### config.mk
export PLATFORM = asap7
export DESIGN_NAME = multicycle_control_fsm
export DESIGN_NICKNAME = d
export VERILOG_FILES = /design/src/rtl/multicycle_control_fsm.sv
export SDC_FILE = /design/constraint.sdc
export NUM_CORES = 1
export LEC_CHECK = 0
export ABC_AREA = 1
export BUFFER_PORTS_ARGS = -buffer_cell BUFx2_ASAP7_75t_R
export CORE_UTILIZATION = 24
export CORNER = BC
export DETAILED_ROUTE_END_ITERATION = 7
export PLACE_DENSITY = 0.53
export SKIP_CTS_REPAIR_TIMING = 1
export SLEW_MARGIN = 20
export SYNTH_ARGS = -nofsm -noshare
export SYNTH_HDL_FRONTEND = slang
export SYNTH_SLANG_ARGS = --single-unit
### constraint.sdc
# times in ps, capacitances in fF
create_clock -name clk -period 265 [get_ports clk]
set_input_delay 53 -clock clk [delete_from_list [all_inputs] [get_ports clk]]
set_output_delay 53 -clock clk [all_outputs]
set_load 1 [all_outputs]
### src/rtl/multicycle_control_fsm.sv
// Sequencing controller for the multi-cycle MIPS-subset CPU.
// Steps the shared datapath through FETCH/DECODE/EXECUTE/MEMORY/WRITEBACK,
// drives per-state control lines and waits on the memory ready handshake.
// Optional retired-instruction counter: define MCCTRL_PERF_EN to add the
// `retired` output and its counter.
module multicycle_control_fsm #(
  parameter logic [2:0] RESET_STATE = 3'd0  // FETCH
) (
  input  logic       clk,
  input  logic       rst_n,
  input  logic       run,
  input  logic [5:0] opcode,
  input  logic [5:0] funct,
  input  logic       zero,
  input  logic       mem_ready,
  output logic       mem_rd,
  output logic       mem_wr,
  output logic       ir_wr,
  output logic       pc_wr,
  output logic [1:0] pc_src,
  output logic       reg_wr,
  output logic [1:0] reg_dst,
  output logic [1:0] mem_to_reg,
  output logic [1:0] alu_src,
  output logic [2:0] alu_cntrl,
  output logic       illegal,
  output logic       busy
`ifdef MCCTRL_PERF_EN
  ,
  output logic [31:0] retired
`endif
);

  typedef enum logic [2:0] {
    FETCH     = 3'd0,
    DECODE    = 3'd1,
    EXECUTE   = 3'd2,
    MEMORY    = 3'd3,
    WRITEBACK = 3'd4
  } state_t;

  typedef enum logic [3:0] {
    I_ILLEGAL, I_ADD, I_ADDU, I_SLT, I_JR,
    I_ADDI, I_ADDIU, I_BEQ, I_BNE, I_LW, I_SW, I_J, I_JAL
  } instr_t;

  localparam logic [5:0] OP_RTYPE = 6'b000000;
  localparam logic [5:0] OP_J     = 6'b000010;
  localparam logic [5:0] OP_JAL   = 6'b000011;
  localparam logic [5:0] OP_BEQ   = 6'b000100;
  localparam logic [5:0] OP_BNE   = 6'b000101;
  localparam logic [5:0] OP_ADDI  = 6'b001000;
  localparam logic [5:0] OP_ADDIU = 6'b001001;
  localparam logic [5:0] OP_LW    = 6'b100011;
  localparam logic [5:0] OP_SW    = 6'b101011;

  localparam logic [5:0] FN_ADD   = 6'b100000;
  localparam logic [5:0] FN_ADDU  = 6'b100001;
  localparam logic [5:0] FN_SLT   = 6'b101010;
  localparam logic [5:0] FN_JR    = 6'b001000;

  localparam logic [2:0] ALU_ADD  = 3'd0;
  localparam logic [2:0] ALU_SUB  = 3'd1;
  localparam logic [2:0] ALU_SLT  = 3'd3;

  // Map an opcode/funct pair onto the supported instruction set.
  function automatic instr_t classify(input logic [5:0] op, input logic [5:0] fn);
    instr_t kind;
    kind = I_ILLEGAL;
    case (op)
      OP_RTYPE: begin
        case (fn)
          FN_ADD:  kind = I_ADD;
          FN_ADDU: kind = I_ADDU;
          FN_SLT:  kind = I_SLT;
          FN_JR:   kind = I_JR;
          default: kind = I_ILLEGAL;
        endcase
      end
      OP_J:     kind = I_J;
      OP_JAL:   kind = I_JAL;
      OP_BEQ:   kind = I_BEQ;
      OP_BNE:   kind = I_BNE;
      OP_ADDI:  kind = I_ADDI;
      OP_ADDIU: kind = I_ADDIU;
      OP_LW:    kind = I_LW;
      OP_SW:    kind = I_SW;
      default:  kind = I_ILLEGAL;
    endcase
    return kind;
  endfunction

  state_t     state;
  state_t     next_state;
  logic [5:0] op_q;
  logic [5:0] funct_q;
  instr_t     dec_instr;  // from the live IR fields, used while in DECODE
  instr_t     cur_instr;  // from the fields latched at the end of DECODE

  assign dec_instr = classify(opcode, funct);
  assign cur_instr = classify(op_q, funct_q);

  // State register.
  // NOTE: sequential state uses non-blocking (<=) so every flop samples
  // pre-edge values; blocking here would create simulation order races.
  always_ff @(posedge clk or negedge rst_n) begin
    if (!rst_n) state <= state_t'(RESET_STATE);
    else        state <= next_state;
  end

  // Capture the instruction fields while DECODE examines them.
  always_ff @(posedge clk or negedge rst_n) begin
    if (!rst_n) begin
      op_q    <= '0;
      funct_q <= '0;
    end else if (state == DECODE) begin
      op_q    <= opcode;
      funct_q <= funct;
    end
  end

  // Next-state selection.
  // NOTE: every combinational output gets a default before the case, so no
  // path leaves a variable unassigned and no latch is inferred.
  always_comb begin
    next_state = state;
    case (state)
      FETCH: begin
        if (run && mem_ready) next_state = DECODE;
      end
      DECODE: begin
        case (dec_instr)
          I_J, I_JAL, I_JR, I_ILLEGAL: next_state = FETCH;
          default:                     next_state = EXECUTE;
        endcase
      end
      EXECUTE: begin
        case (cur_instr)
          I_ADD, I_ADDU, I_SLT, I_ADDI, I_ADDIU: next_state = WRITEBACK;
          I_LW, I_SW:                            next_state = MEMORY;
          default:                               next_state = FETCH;
        endcase
      end
      MEMORY: begin
        if (cur_instr != I_LW && cur_instr != I_SW) next_state = FETCH;
        else if (mem_ready) next_state = (cur_instr == I_LW) ? WRITEBACK : FETCH;
      end
      WRITEBACK: next_state = FETCH;
      default:   next_state = FETCH;
    endcase
  end

  // Per-state control decode; everything is forced low while reset is held
  // so a high `run` cannot raise a request during reset.
  always_comb begin
    mem_rd     = 1'b0;
    mem_wr     = 1'b0;
    ir_wr      = 1'b0;
    pc_wr      = 1'b0;
    pc_src     = 2'd0;
    reg_wr     = 1'b0;
    reg_dst    = 2'd0;
    mem_to_reg = 2'd0;
    alu_src    = 2'd0;
    alu_cntrl  = ALU_ADD;
    illegal    = 1'b0;
    busy       = 1'b0;
    if (rst_n) begin
      case (state)
        FETCH: begin
          if (run) begin
            mem_rd = 1'b1;
            busy   = 1'b1;
            if (mem_ready) begin
              ir_wr  = 1'b1;
              pc_wr  = 1'b1;
              pc_src = 2'd0;
            end
          end
        end
        DECODE: begin
          busy = 1'b1;
          case (dec_instr)
            I_J: begin
              pc_wr  = 1'b1;
              pc_src = 2'd2;
            end
            I_JAL: begin
              pc_wr      = 1'b1;
              pc_src     = 2'd2;
              reg_wr     = 1'b1;
              reg_dst    = 2'd2;
              mem_to_reg = 2'd2;
            end
            I_JR: begin
              pc_wr  = 1'b1;
              pc_src = 2'd3;
            end
            I_ILLEGAL: illegal = 1'b1;
            default: ;
          endcase
        end
        EXECUTE: begin
          busy = 1'b1;
          case (cur_instr)
            I_ADD, I_ADDU: alu_cntrl = ALU_ADD;
            I_SLT:         alu_cntrl = ALU_SLT;
            I_ADDI, I_ADDIU, I_LW, I_SW: begin
              alu_src   = 2'd1;
              alu_cntrl = ALU_ADD;
            end
            I_BEQ: begin
              alu_cntrl = ALU_SUB;
              pc_src    = 2'd1;
              pc_wr     = zero;
            end
            I_BNE: begin
              alu_cntrl = ALU_SUB;
              pc_src    = 2'd1;
              pc_wr     = ~zero;
            end
            default: ;
          endcase
        end
        MEMORY: begin
          busy   = 1'b1;
          mem_rd = (cur_instr == I_LW);
          mem_wr = (cur_instr == I_SW);
        end
        WRITEBACK: begin
          busy   = 1'b1;
          reg_wr = 1'b1;
          case (cur_instr)
            I_ADD, I_ADDU, I_SLT: reg_dst = 2'd1;
            I_LW:                 mem_to_reg = 2'd1;
            default: ;
          endcase
        end
        default: ;
      endcase
    end
  end

`ifdef MCCTRL_PERF_EN
  logic        retire;
  logic [31:0] retired_q;

  // Flag the final cycle of every legal instruction.
  always_comb begin
    retire = 1'b0;
    case (state)
      DECODE:    retire = (dec_instr == I_J) || (dec_instr == I_JAL) || (dec_instr == I_JR);
      EXECUTE:   retire = (cur_instr == I_BEQ) || (cur_instr == I_BNE);
      MEMORY:    retire = (cur_instr == I_SW) && mem_ready;
      WRITEBACK: retire = 1'b1;
      default:   retire = 1'b0;
    endcase
  end

  // Retired-instruction counter; wraps naturally at 2^32.
  always_ff @(posedge clk or negedge rst_n) begin
    if (!rst_n)      retired_q <= '0;
    else if (retire) retired_q <= retired_q + 32'd1;
  end

  assign retired = retired_q;
`endif

endmodule

# Yosys cells after proc, flatten, opt, wreduce, memory -nomap -nowiden
# Index checks and enable logic that the tools add are counted.
[totals]
out_inout_bits = 18
rom_bits = 0
memories = 0
inputBits = 17
latch_bits = 0
ramBits = 0
ff_bits = 15
[op_classes]
shifts = 0
n_mul = 0
n_reduce_logical = 16
mux = 49
div_mod_pow = 0
n_bitwise = 1
eq_ne = 44
order_cmp = 0
n_addsub = 0
[op_table]
columns = ["cell", "n"]
rows = [
  ["4-bit one-hot mux with 9 select lines", 2],
  ["6-bit equality test (second input constant)", 10],
  ["6-bit by 4-bit equality test with 1-bit output (second input constant)", 6],
  ["3-bit one-hot mux with 4 select lines", 3],
  ["6-bit by 2-bit equality test with 1-bit output (second input constant)", 4],
  ["6-bit by 3-bit equality test with 1-bit output (second input constant)", 4],
  ["1-bit 2-to-1 mux", 22],
  ["4-bit equality test (second input constant)", 5],
  ["2-bit one-hot mux with 2 select lines", 5],
  ["4-bit by 3-bit equality test with 1-bit output (second input constant)", 4],
  ["2-bit 2-to-1 mux", 7],
  ["6-bit zero test", 2],
  ["3-bit 2-to-1 mux", 4],
  ["4-bit OR reduction", 3],
  ["4-bit by 2-bit equality test with 1-bit output (second input constant)", 2],
  ["4-bit != test (second input constant)", 2],
  ["1-bit one-hot mux with 2 select lines", 4],
  ["3-bit by 2-bit equality test with 1-bit output (second input constant)", 2],
  ["3-bit one-hot mux with 2 select lines", 1],
  ["2-bit OR reduction", 3],
  ["3-bit OR reduction", 2],
  ["5-bit OR reduction", 1],
  ["4-bit by 1-bit equality test with 1-bit output (second input constant)", 1],
  ["4-bit zero test", 1],
  ["other kinds (9)", 10],
]

# Depth between registers and ports, before layout
# Gate-level depths: netlist of run 1.
[logic_depth]
word_depth = 8
depth_mapped = 11
mapped_depth_nobuf = 10

# Worst setup path before layout of run 1
# Ideal clock, no wire load.
[synth_timing]
kind = "reg-to-output"
startpoint = "reg op_q[5]"
endpoint = "out reg_dst[0]"
setup_slack_ps = 37.9
t_arrival_ps = 174.1
stages_incl_launch_ff = 9
n_path_buf = 0
path_cell_list = "DFFASRHQNx1 > NAND2x2 > NOR2x2 > NAND2x1 > OAI21x1 > NOR2x2 > NAND2x2 > NOR2x1 > AND3x1"
[synth_between]
elab_chain_len = 7
word_cells_on_any_way = 17
cone_classes = "11 x eq/ne; 4 x mux; 2 x reduce/logical"
[synth_rtl]
columns = ["item", "line_no", "rtl"]
rows = [
  ["from (decl)", "95", "logic [5:0] op_q;"],
  ["from (signal assigned)", "117", "op_q <= opcode;"],
  ["6-bit equality test, or another cell as far along", "70", "case (op)"],
  ["4-bit one-hot mux with 9 select lines (*)", "70", ""],
  ["4-bit by 1-bit equality test with 1-bit output / 4-bit by 2-bit equality test with 1-bit output (equally long branches)", "233", "case (cur_instr)"],
  ["3-bit OR reduction (*)", "233", ""],
  ["1-bit 2-to-1 mux (*)", "233", ""],
  ["2-bit one-hot mux with 2 select lines (*)", "169", "case (state)"],
  ["2-bit 2-to-1 mux (*)", "168", "if (rst_n) begin"],
  ["to (decl)", "22", "output logic [1:0] reg_dst,"],
]
# Mark *: on every way between the ends. The rest lies on a longest branch, timed or not.

# Final worst setup path of run 1
[layout_timing]
startpoint = "reg op_q[4]"
endpoint = "out reg_dst[0]"
# Same word-level chain as after synthesis.

==> impl_metrics.ini, run 1 <==
[placement]
hpwl_um = 405
port_buffers = 32
post-place-ws_ps = 15.0
place_congestion = 0.530
dpl_cell_area_um2 = 28.1

[global_routing]
grt_pass1_vias = 1645
track_usage_pct = 4.18
use_m2_pct = 9.76
grt_util_m3_pct = 7.94
busiest_layer = M2
grt_start_max_net_pins = 26
m4_usage_pct = 1.31
grt_pass1_wl_um = 757
grt-ovfl-total = 0

[synthesis]
synth_common_cells = NOR2x1, INVx1, NAND2x1
yosysTopAreaCell = DFFASRHQNx1
seq_area_frac_synth_pct = 24.4
synth_comb_area_leader = simple AND/OR/NAND/NOR gates
synth.distinct_cells = 30
netlist_top_cells_area = DFFASRHQNx1, NOR2x1, NAND2x1
async_flop_share_pct = 100
synthAdderAreaFrac_pct = 0
synth_seq_cells = 15
synth-compound-area-share_pct = 16.5
synth_area_um2 = 23.3
synth.most_common_cell = NOR2x1
yosysWarningCount = 1
ys.flop_type = DFFASRHQNx1
synth_top_area_share_pct = 24.4
syn_avg_cell_area_um2 = 0.116
synth_cells = 202
synth-simple-area-share_pct = 48.7
yosys.area_share.xor_xnor_pct = 0.750

[detailed_routing]
avgRoutedWirePerCell_um = 1.39
drt_first_pass_iters = 3
drt-total-wl_um = 462
ant_nets = 0
drc = 0
drt_iter0_drc = 16
viasPerCell = 5.31
vias = 1762

[cts]
clk_pin_slew_ps = 20
insertion_delay_ps = 32
cts.sinks = 15
cts.htree.levels = 1
cts_inserted_buffers = 3
clockRootBuffer = BUFx2
cts_tree = done
cts_buffer_depth = 2

[sta]
rsz0062_at_grt = yes
worst_pin_slew_ps = 62.6
finalClockSkew_ps = 2.01
max-slew-margin-rel_pct = 80.4
timing.hold.ws_ps = 20.8
max_freq_ghz = 3.57
layout_setup_ws_ps = -15.0
finalHoldViolCount = 0
setup_viol = 5
fin_setup_tns_ps = -57.0
final_max_slew_viol_count = 0
min_period_ps = 280
post-route-period-util_pct = 106

[floorplan]
initial_core_util_pct = 24.4
coreArea_um2 = 95.5
die_w_um = 11.9
rows = 36
fp.dieH_um = 11.9
die_area_um2 = 141
io_pins = 35

[cells_and_area]
design_area_um2 = 29.5
area_delta_synth_final_pct = 26.4
drive_gt1_share_pct = 35.4
fillCellCount = 496
antennaDiodeCount = 0
nets = 278

[power]
p_per_area_nw_per_um2 = 28100
power_frac_clock_pct = 5.8
cellLeakagePower_uw = 0.0164
switchingPower_uw = 418
p_total_uw = 830
p_comb_share_pct = 70.0
intPower_uw = 411
swShare_pct = 50.4
seq_power_share_pct = 24.2
irDropWorstVdd_uv = 4640

[critical_path]
worstPathRequired_ps = 212
rr_startpoint = op_q[0]
arrival_ps = 227
crit_type = reg -> out
crit_fanout = 4
cp-end-kind = output port
setup.worst_path.start = op_q[4]
start_kind = register

[outcome]
status = complete, but fails checks
violations = negative setup slack

[run]
maxCapViolCount = 0

[worst_hold_path]
worst_hold_path_type = in -> async
routing by layer:
metal  vias up  wire (µm)  share of wire [%]
M1         741          -                  -
M2         916        184                 40
M3          79        222                 48
M4          26         34                7.4
M5           0         21                4.5
M6           0          0                  0
M7           -          0                  0
stage by stage:
step | instances | utilization (%)
global route | 332 | 30.9
CTS | 322 | 29.8
detailed placement | 318 | 29.5
global placement | 318 | 29.5
finish | 332 | 30.9
floorplan | 217 | -
cell families (layout without fill, tap and decap cells):
family | count (synthesis) | after routing
buffers and inverters | 39 | 82
XOR/XNOR | 1 | 1
other | 2 | 17
AO/OA/AOI/OAI | 37 | 37
flip-flops | 15 | 15
AND/OR/NAND/NOR | 108 | 108
area by class of cell:
| class | count | area, µm² | area share, % |
|---|---|---|---|
| multi-input cells | 146 | 15.5 | 52.6 |
| inverters | 31 | 1.44 | 4.89 |
| flip-flops and latches | 15 | 5.69 | 19.3 |
| well taps | 72 | 2.10 | 7.11 |
| tie cells | 17 | 0.744 | 2.52 |
| clock buffers | 4 | 0.292 | 0.988 |
| repair buffers | 47 | 3.72 | 12.6 |
registers in the layout (all words and copies together) (netlist names):
signal and flops:
funct_q 6, state 3, op_q 6
layout by cell type (no fill, tap or decap), types with 8 or more instances in the layout:
cell type / instances
AND3x1: 17
AO21x1: 14
BUFx2: 31
BUFx3: 20
DFFASRHQNx1: 15
INVx1: 26
NAND2x1: 20
NAND2x2: 9
NOR2x1: 28
NOR2x2: 10
OAI21x1: 8
TIEHIx1: 15
power groups by stage:
| stage | combinational, µW | sequential (µW) | clock (µW) |
|---|---|---|---|
| global placement | 528 | 207 | 0 |
| global route | 607 | 205 | 50.9 |
| floorplan | 482 | 205 | 0 |
| finish | 581 | 201 | 47.7 |
| detailed placement | 528 | 207 | 0 |
| CTS | 529 | 205 | 48.3 |
final timing paths:
| kind | end | slack, ps | cells past startpoint |
|---|---|---|---|
| min reg2reg | funct_q[5] | 58 | 2 |
| min | state[2] | 21 | 1 |
| max reg2reg | state[2] | 58 | 11 |
| min in group clk | op_q[2] | 33 | 2 |
| max in group asynchronous | funct_q[4] | 202 | 2 |
| max | reg_dst[0] | -15 | 9 |
critical path: stages (launching register included):
cell,delay (ps)
DFFASRHQNx1,59
NAND2x2,23
NOR2x2,15
NAND2x1,16
OAI21x1,15
NOR2x2,12
NAND2x2,12
NOR2x1,11
AND3x1,18
BUFx3,13
Note: power is estimated with default switching activity, not from simulation.
==> inputs of run 2 (changes only) <==
--- a/config.mk
+++ b/config.mk
@@ -9,6 +9,6 @@
 export BUFFER_PORTS_ARGS = -buffer_cell BUFx2_ASAP7_75t_R
-export CORE_UTILIZATION = 24
+export CORE_UTILIZATION = 40
 export CORNER = BC
 export DETAILED_ROUTE_END_ITERATION = 7
-export PLACE_DENSITY = 0.53
+export PLACE_DENSITY = 0.66
 export SKIP_CTS_REPAIR_TIMING = 1
==> constraint.sdc (replaced) <==
# times in ps, capacitances in fF
create_clock -name clk -period 265 [get_ports clk]
set_input_delay 26.5 -clock clk [delete_from_list [all_inputs] [get_ports clk]]
set_output_delay 26.5 -clock clk [all_outputs]
set_load 1 [all_outputs]
==> impl_metrics.ini, run 2 (synthesis gave the netlist of run 1 again) <==
[sta]
final_max_slew_viol_count = 0
finalClockSkew_ps = 2.54
post-route-period-util_pct = 97.7
max_freq_ghz = 3.86
fin_setup_tns_ps = 0
min_period_ps = 259
timing.hold.ws_ps = 4.98
setup_viol = 0
worst_pin_slew_ps = 67.1
finalHoldViolCount = 0
max-slew-margin-rel_pct = 79.0

[critical_path]
worst-r2r-cell-count = 8
r2r-end = state[0]
crit_fanout = 4
rr_startpoint = op_q[1]
crit_family = simple AND/OR/NAND/NOR gates
r2r_slack_ps = 66
cp-end-kind = output port
arrival_ps = 232
start_kind = register
worstPathRequired_ps = 239
path_buf_inv = 2
crit_type = reg -> out
path_cells = INVx2 > AND2x2 > NAND2x2 > NAND2x1 > NOR2x2 > NAND2x2 > NOR2x1 > NOR2x1 > AND3x1 > BUFx2
setup.worst_path.start = op_q[1]
cpMaxStageDelayCell = DFFASRHQNx1
cpPeakStageDelay_ps = 61
path_depth = 10
endpoint = reg_dst[0]

[cts]
cts.htree.levels = 1
insertion_delay_ps = 33
cts_tree = done
cts_buffer_depth = 2
cts.sinks = 15
clockRootBuffer = BUFx2
clk_pin_slew_ps = 22
cts_inserted_buffers = 3

[placement]
place_congestion = 0.509
placedCellCount = 296
hpwl_um = 363
port_buffers = 32

[floorplan]
rows = 27
die_area_um2 = 92.9
initial_core_util_pct = 42.4
die_w_um = 9.64
coreArea_um2 = 55.1
io_pins = 35
fp.dieH_um = 9.64

[detailed_routing]
drt_first_pass_iters = 3
drt-total-wl_um = 438
avgRoutedWirePerCell_um = 1.41
viasPerCell = 5.74
drt_iter0_drc = 47
drc = 0
ant_nets = 0
vias = 1784

[cells_and_area]
nets = 275
area_delta_synth_final_pct = 23.5
multi_input_area_um2 = 15.5
reg_top3 = funct_q (6), op_q (6), state (3)
antennaDiodeCount = 0
final_cells = 311
fillCellCount = 336
layout_common_cells = BUFx2, NOR2x1, INVx1
drive_gt1_share_pct = 34.2
final_common_cell = BUFx2
seqCellArea_um2 = 5.69

[power]
swShare_pct = 49.9
p_per_area_nw_per_um2 = 29200
power_frac_clock_pct = 8.4
p_comb_share_pct = 67.2
cellLeakagePower_uw = 0.0161
seq_power_share_pct = 24.4
intPower_uw = 421
irDropWorstVdd_uv = 5190
switchingPower_uw = 420

[global_routing]
grt_pass1_wl_um = 744
grt-ovfl-total = 0
grt_start_max_net_pins = 26
track_usage_pct = 6.37
grt_pass1_vias = 1709

[run]
maxCapViolCount = 0

[worst_hold_path]
worst_hold_path_type = in -> reg
min_delay_path_depth = 2

[outcome]
status = completed
run 2: changes by cell type in the layout (fill, tap and decap cells not counted):
cell    change
AND2x2      +1
AND2x4      -1
AND3x1      +1
AND3x2      -1
BUFx12      +1
BUFx2       +5
BUFx3      -11
BUFx6f      +2
run 2: per-layer routing:
metal / global-route usage [%] / routed length (µm) / share of wire, %
M2: 14.9 / 179 / 41
M3: 11.8 / 204 / 47
M4: 1.90 / 32 / 7.3
M5: 2.60 / 21 / 4.8
M6: 0 / 0 / 0
M7: 0 / 0 / 0
run 2: layout make-up:
class                      instances  share of cell area [%]
inverter                          31                    5.01
tap                               54                    5.46
clock buffer                       4                    1.57
multi-input combinational        146                    53.6
sequential                        15                    19.7
timing repair buffer              44                    12.1
tie                               17                    2.58
run 2: how the worst min path moves through the flow:
stage	from	end	slack (ps)
global placement	rst_n	state[0]	36
finish	funct[4]	funct_q[4]	5
global route	funct[4]	funct_q[4]	4
floorplan	rst_n	funct_q[0]	10
detailed placement	rst_n	state[0]	36
CTS	rst_n	state[0]	-0.7
run 2: power groups by stage:
| stage | logic, µW | registers, µW | clock network (µW) |
|---|---|---|---|
| after floorplan | 482 | 205 | 0 |
| after global placement | 493 | 229 | 0 |
| after detailed placement | 495 | 230 | 0 |
| after CTS | 496 | 228 | 71.2 |
| after global routing | 593 | 209 | 73.8 |
| final | 565 | 205 | 70.9 |
run 2: worst register-to-register path: stages (launching register included):
cell and delay, ps:
DFFASRHQNx1 61, NOR2x2 23, NAND2x2 21, NOR2x2 12, INVx2 8, OA21x2 17, OAI21x1 13, AND2x2 23
AOI21x1 10
run 2: through the flow:
| step | worst slack [ps] | power, µW | cell area [µm²] | util (%) |
|---|---|---|---|---|
| 3_3_place_gp | 39.8 | 722 | 27.3 | 49.5 |
| 6_report | 6.22 | 841 | 28.8 | 52.3 |
| 5_1_grt | -0.667 | 876 | 28.8 | 52.3 |
| 3_5_place_dp | 38.2 | 725 | 27.3 | 49.5 |
| 2_1_floorplan | 64.4 | 687 | 24.0 | - |
| 4_1_cts | -1.12 | 794 | 27.7 | 50.3 |
==> inputs of run 3 (changes only) <==
--- a/constraint.sdc
+++ b/constraint.sdc
@@ -4,2 +4,2 @@
 set_output_delay 26.5 -clock clk [all_outputs]
-set_load 1 [all_outputs]
+set_load 0.5 [all_outputs]
==> impl_metrics.ini, run 3 (synthesis gave the netlist of run 1 again) <==
[outcome]
status = completed

[floorplan]
rows = 27
fp.dieH_um = 9.64
coreArea_um2 = 55.1
die_w_um = 9.64
initial_core_util_pct = 42.4
io_pins = 35
die_area_um2 = 92.9

[cells_and_area]
final_common_cell = BUFx2
area_delta_synth_final_pct = 22.6
fillCellCount = 347
antennaDiodeCount = 0
nets = 273
layout_common_cells = BUFx2, NOR2x1, INVx1
drive_gt1_share_pct = 33.3
design_area_um2 = 28.6
reg_top3 = funct_q (6), op_q (6), state (3)

[worst_hold_path]
worst_hold_path_type = in -> reg

[global_routing]
grt-ovfl-total = 0
grt_pass1_vias = 1695
grt_start_max_net_pins = 26
grt_pass1_wl_um = 738
track_usage_pct = 6.32

[critical_path]
crit_fanout = 4
arrival_ps = 231
path_cells = BUFx3 > NOR2x2 > NAND2x2 > AOI21x1 > NOR2x2 > NAND2x2 > NOR2x1 > NOR2x1 > AND3x1 > BUFx3
start_kind = register
path_buf_inv = 2
worstPathRequired_ps = 239
crit_family = simple AND/OR/NAND/NOR gates
cpMaxStageDelayCell = DFFASRHQNx1
cpPeakStageDelay_ps = 57
cp-end-kind = output port
crit_type = reg -> out

[sta]
setup_viol = 0
final_max_slew_viol_count = 0
min_period_ps = 257
finalClockSkew_ps = 2.14
finalHoldViolCount = 0
post-route-period-util_pct = 97.2
fin_setup_tns_ps = 0
rsz0062_at_grt = yes
worst_pin_slew_ps = 67.3
max_freq_ghz = 3.88
max-slew-margin-rel_pct = 79.0

[power]
p_total_uw = 832
seq_power_share_pct = 24.6
irDropWorstVdd_uv = 5160
switchingPower_uw = 416
swShare_pct = 50.0
p_per_area_nw_per_um2 = 29100
p_comb_share_pct = 66.8
power_frac_clock_pct = 8.5
intPower_uw = 416
cellLeakagePower_uw = 0.0159

[placement]
place_congestion = 0.509
dpl_cell_area_um2 = 27.3
hpwl_um = 366
port_buffers = 32

[detailed_routing]
drt_first_pass_iters = 4
drt_iter0_drc = 57
drt-total-wl_um = 435
avgRoutedWirePerCell_um = 1.41
vias = 1768
viasPerCell = 5.72
drc = 0
ant_nets = 0

[cts]
cts.sinks = 15
insertion_delay_ps = 33
cts_buffer_depth = 2
clk_pin_slew_ps = 22
cts_tree = done
clockRootBuffer = BUFx2
cts_inserted_buffers = 3
cts.htree.levels = 1

[run]
maxCapViolCount = 0
==> run 3: final cells by class <==
class,count,area (µm²),share of cell area (%)
inverter,31,1.44,5.04
timing repair buffer,42,3.32,11.6
clock buffer,4,0.452,1.58
tie,17,0.744,2.60
sequential,15,5.69,19.9
tap,54,1.57,5.50
multi-input combinational,146,15.4,53.8
==> run 3: layer usage <==
metal / vias up / wire length [µm] / global-route usage [%]
M4: 20 / 31 / 1.99
M7: - / 0 / 0
M3: 76 / 212 / 12.3
M5: 0 / 15 / 2.22
M1: 730 / - / -
M6: 0 / 0 / 0
M2: 942 / 176 / 14.3
==> run 3: power groups by stage <==
| stage | clock (µW) | sequential [µW] | combinational, µW |
|---|---|---|---|
| global route | 73.7 | 208 | 584 |
| global placement | 0 | 229 | 491 |
| floorplan | 0 | 205 | 480 |
| finish | 71.0 | 205 | 556 |
| CTS | 71.4 | 227 | 494 |
| detailed placement | 0 | 230 | 493 |
==> run 3: final timing paths <==
check	from	end	slack [ps]	cells past startpoint
worst max register to register	op_q[1]	state[0]	59	9
min in group asynchronous	rst_n	state[0]	10	2
worst min-delay path	funct[4]	funct_q[4]	5	2
max in group asynchronous	rst_n	op_q[0]	240	2
worst max-delay path	op_q[1]	reg_dst[0]	8	10
worst min register to register	op_q[2]	op_q[2]	57	2
==> run 3: metrics by stage <==
stage | util [%] | instances | hold WS, ps | worst slack [ps]
after floorplan | - | 217 | 9.60 | 66.1
after global placement | 49.5 | 296 | 35.8 | 40.6
after detailed placement | 49.5 | 296 | 35.6 | 39.2
after CTS | 50.3 | 300 | -1.30 | -0.129
after global routing | 51.9 | 309 | 4.73 | -0.939
final | 51.9 | 309 | 4.80 | 7.51
==> run 3: worst reg2reg max path: stages, from the launching register on <==
cell,delay (ps)
DFFASRHQNx1,57
BUFx3,21
NOR2x2,14
NAND2x2,21
NOR2x2,12
INVx2,8
OA21x2,17
OAI21x1,13
AND2x2,22
AOI21x1,10
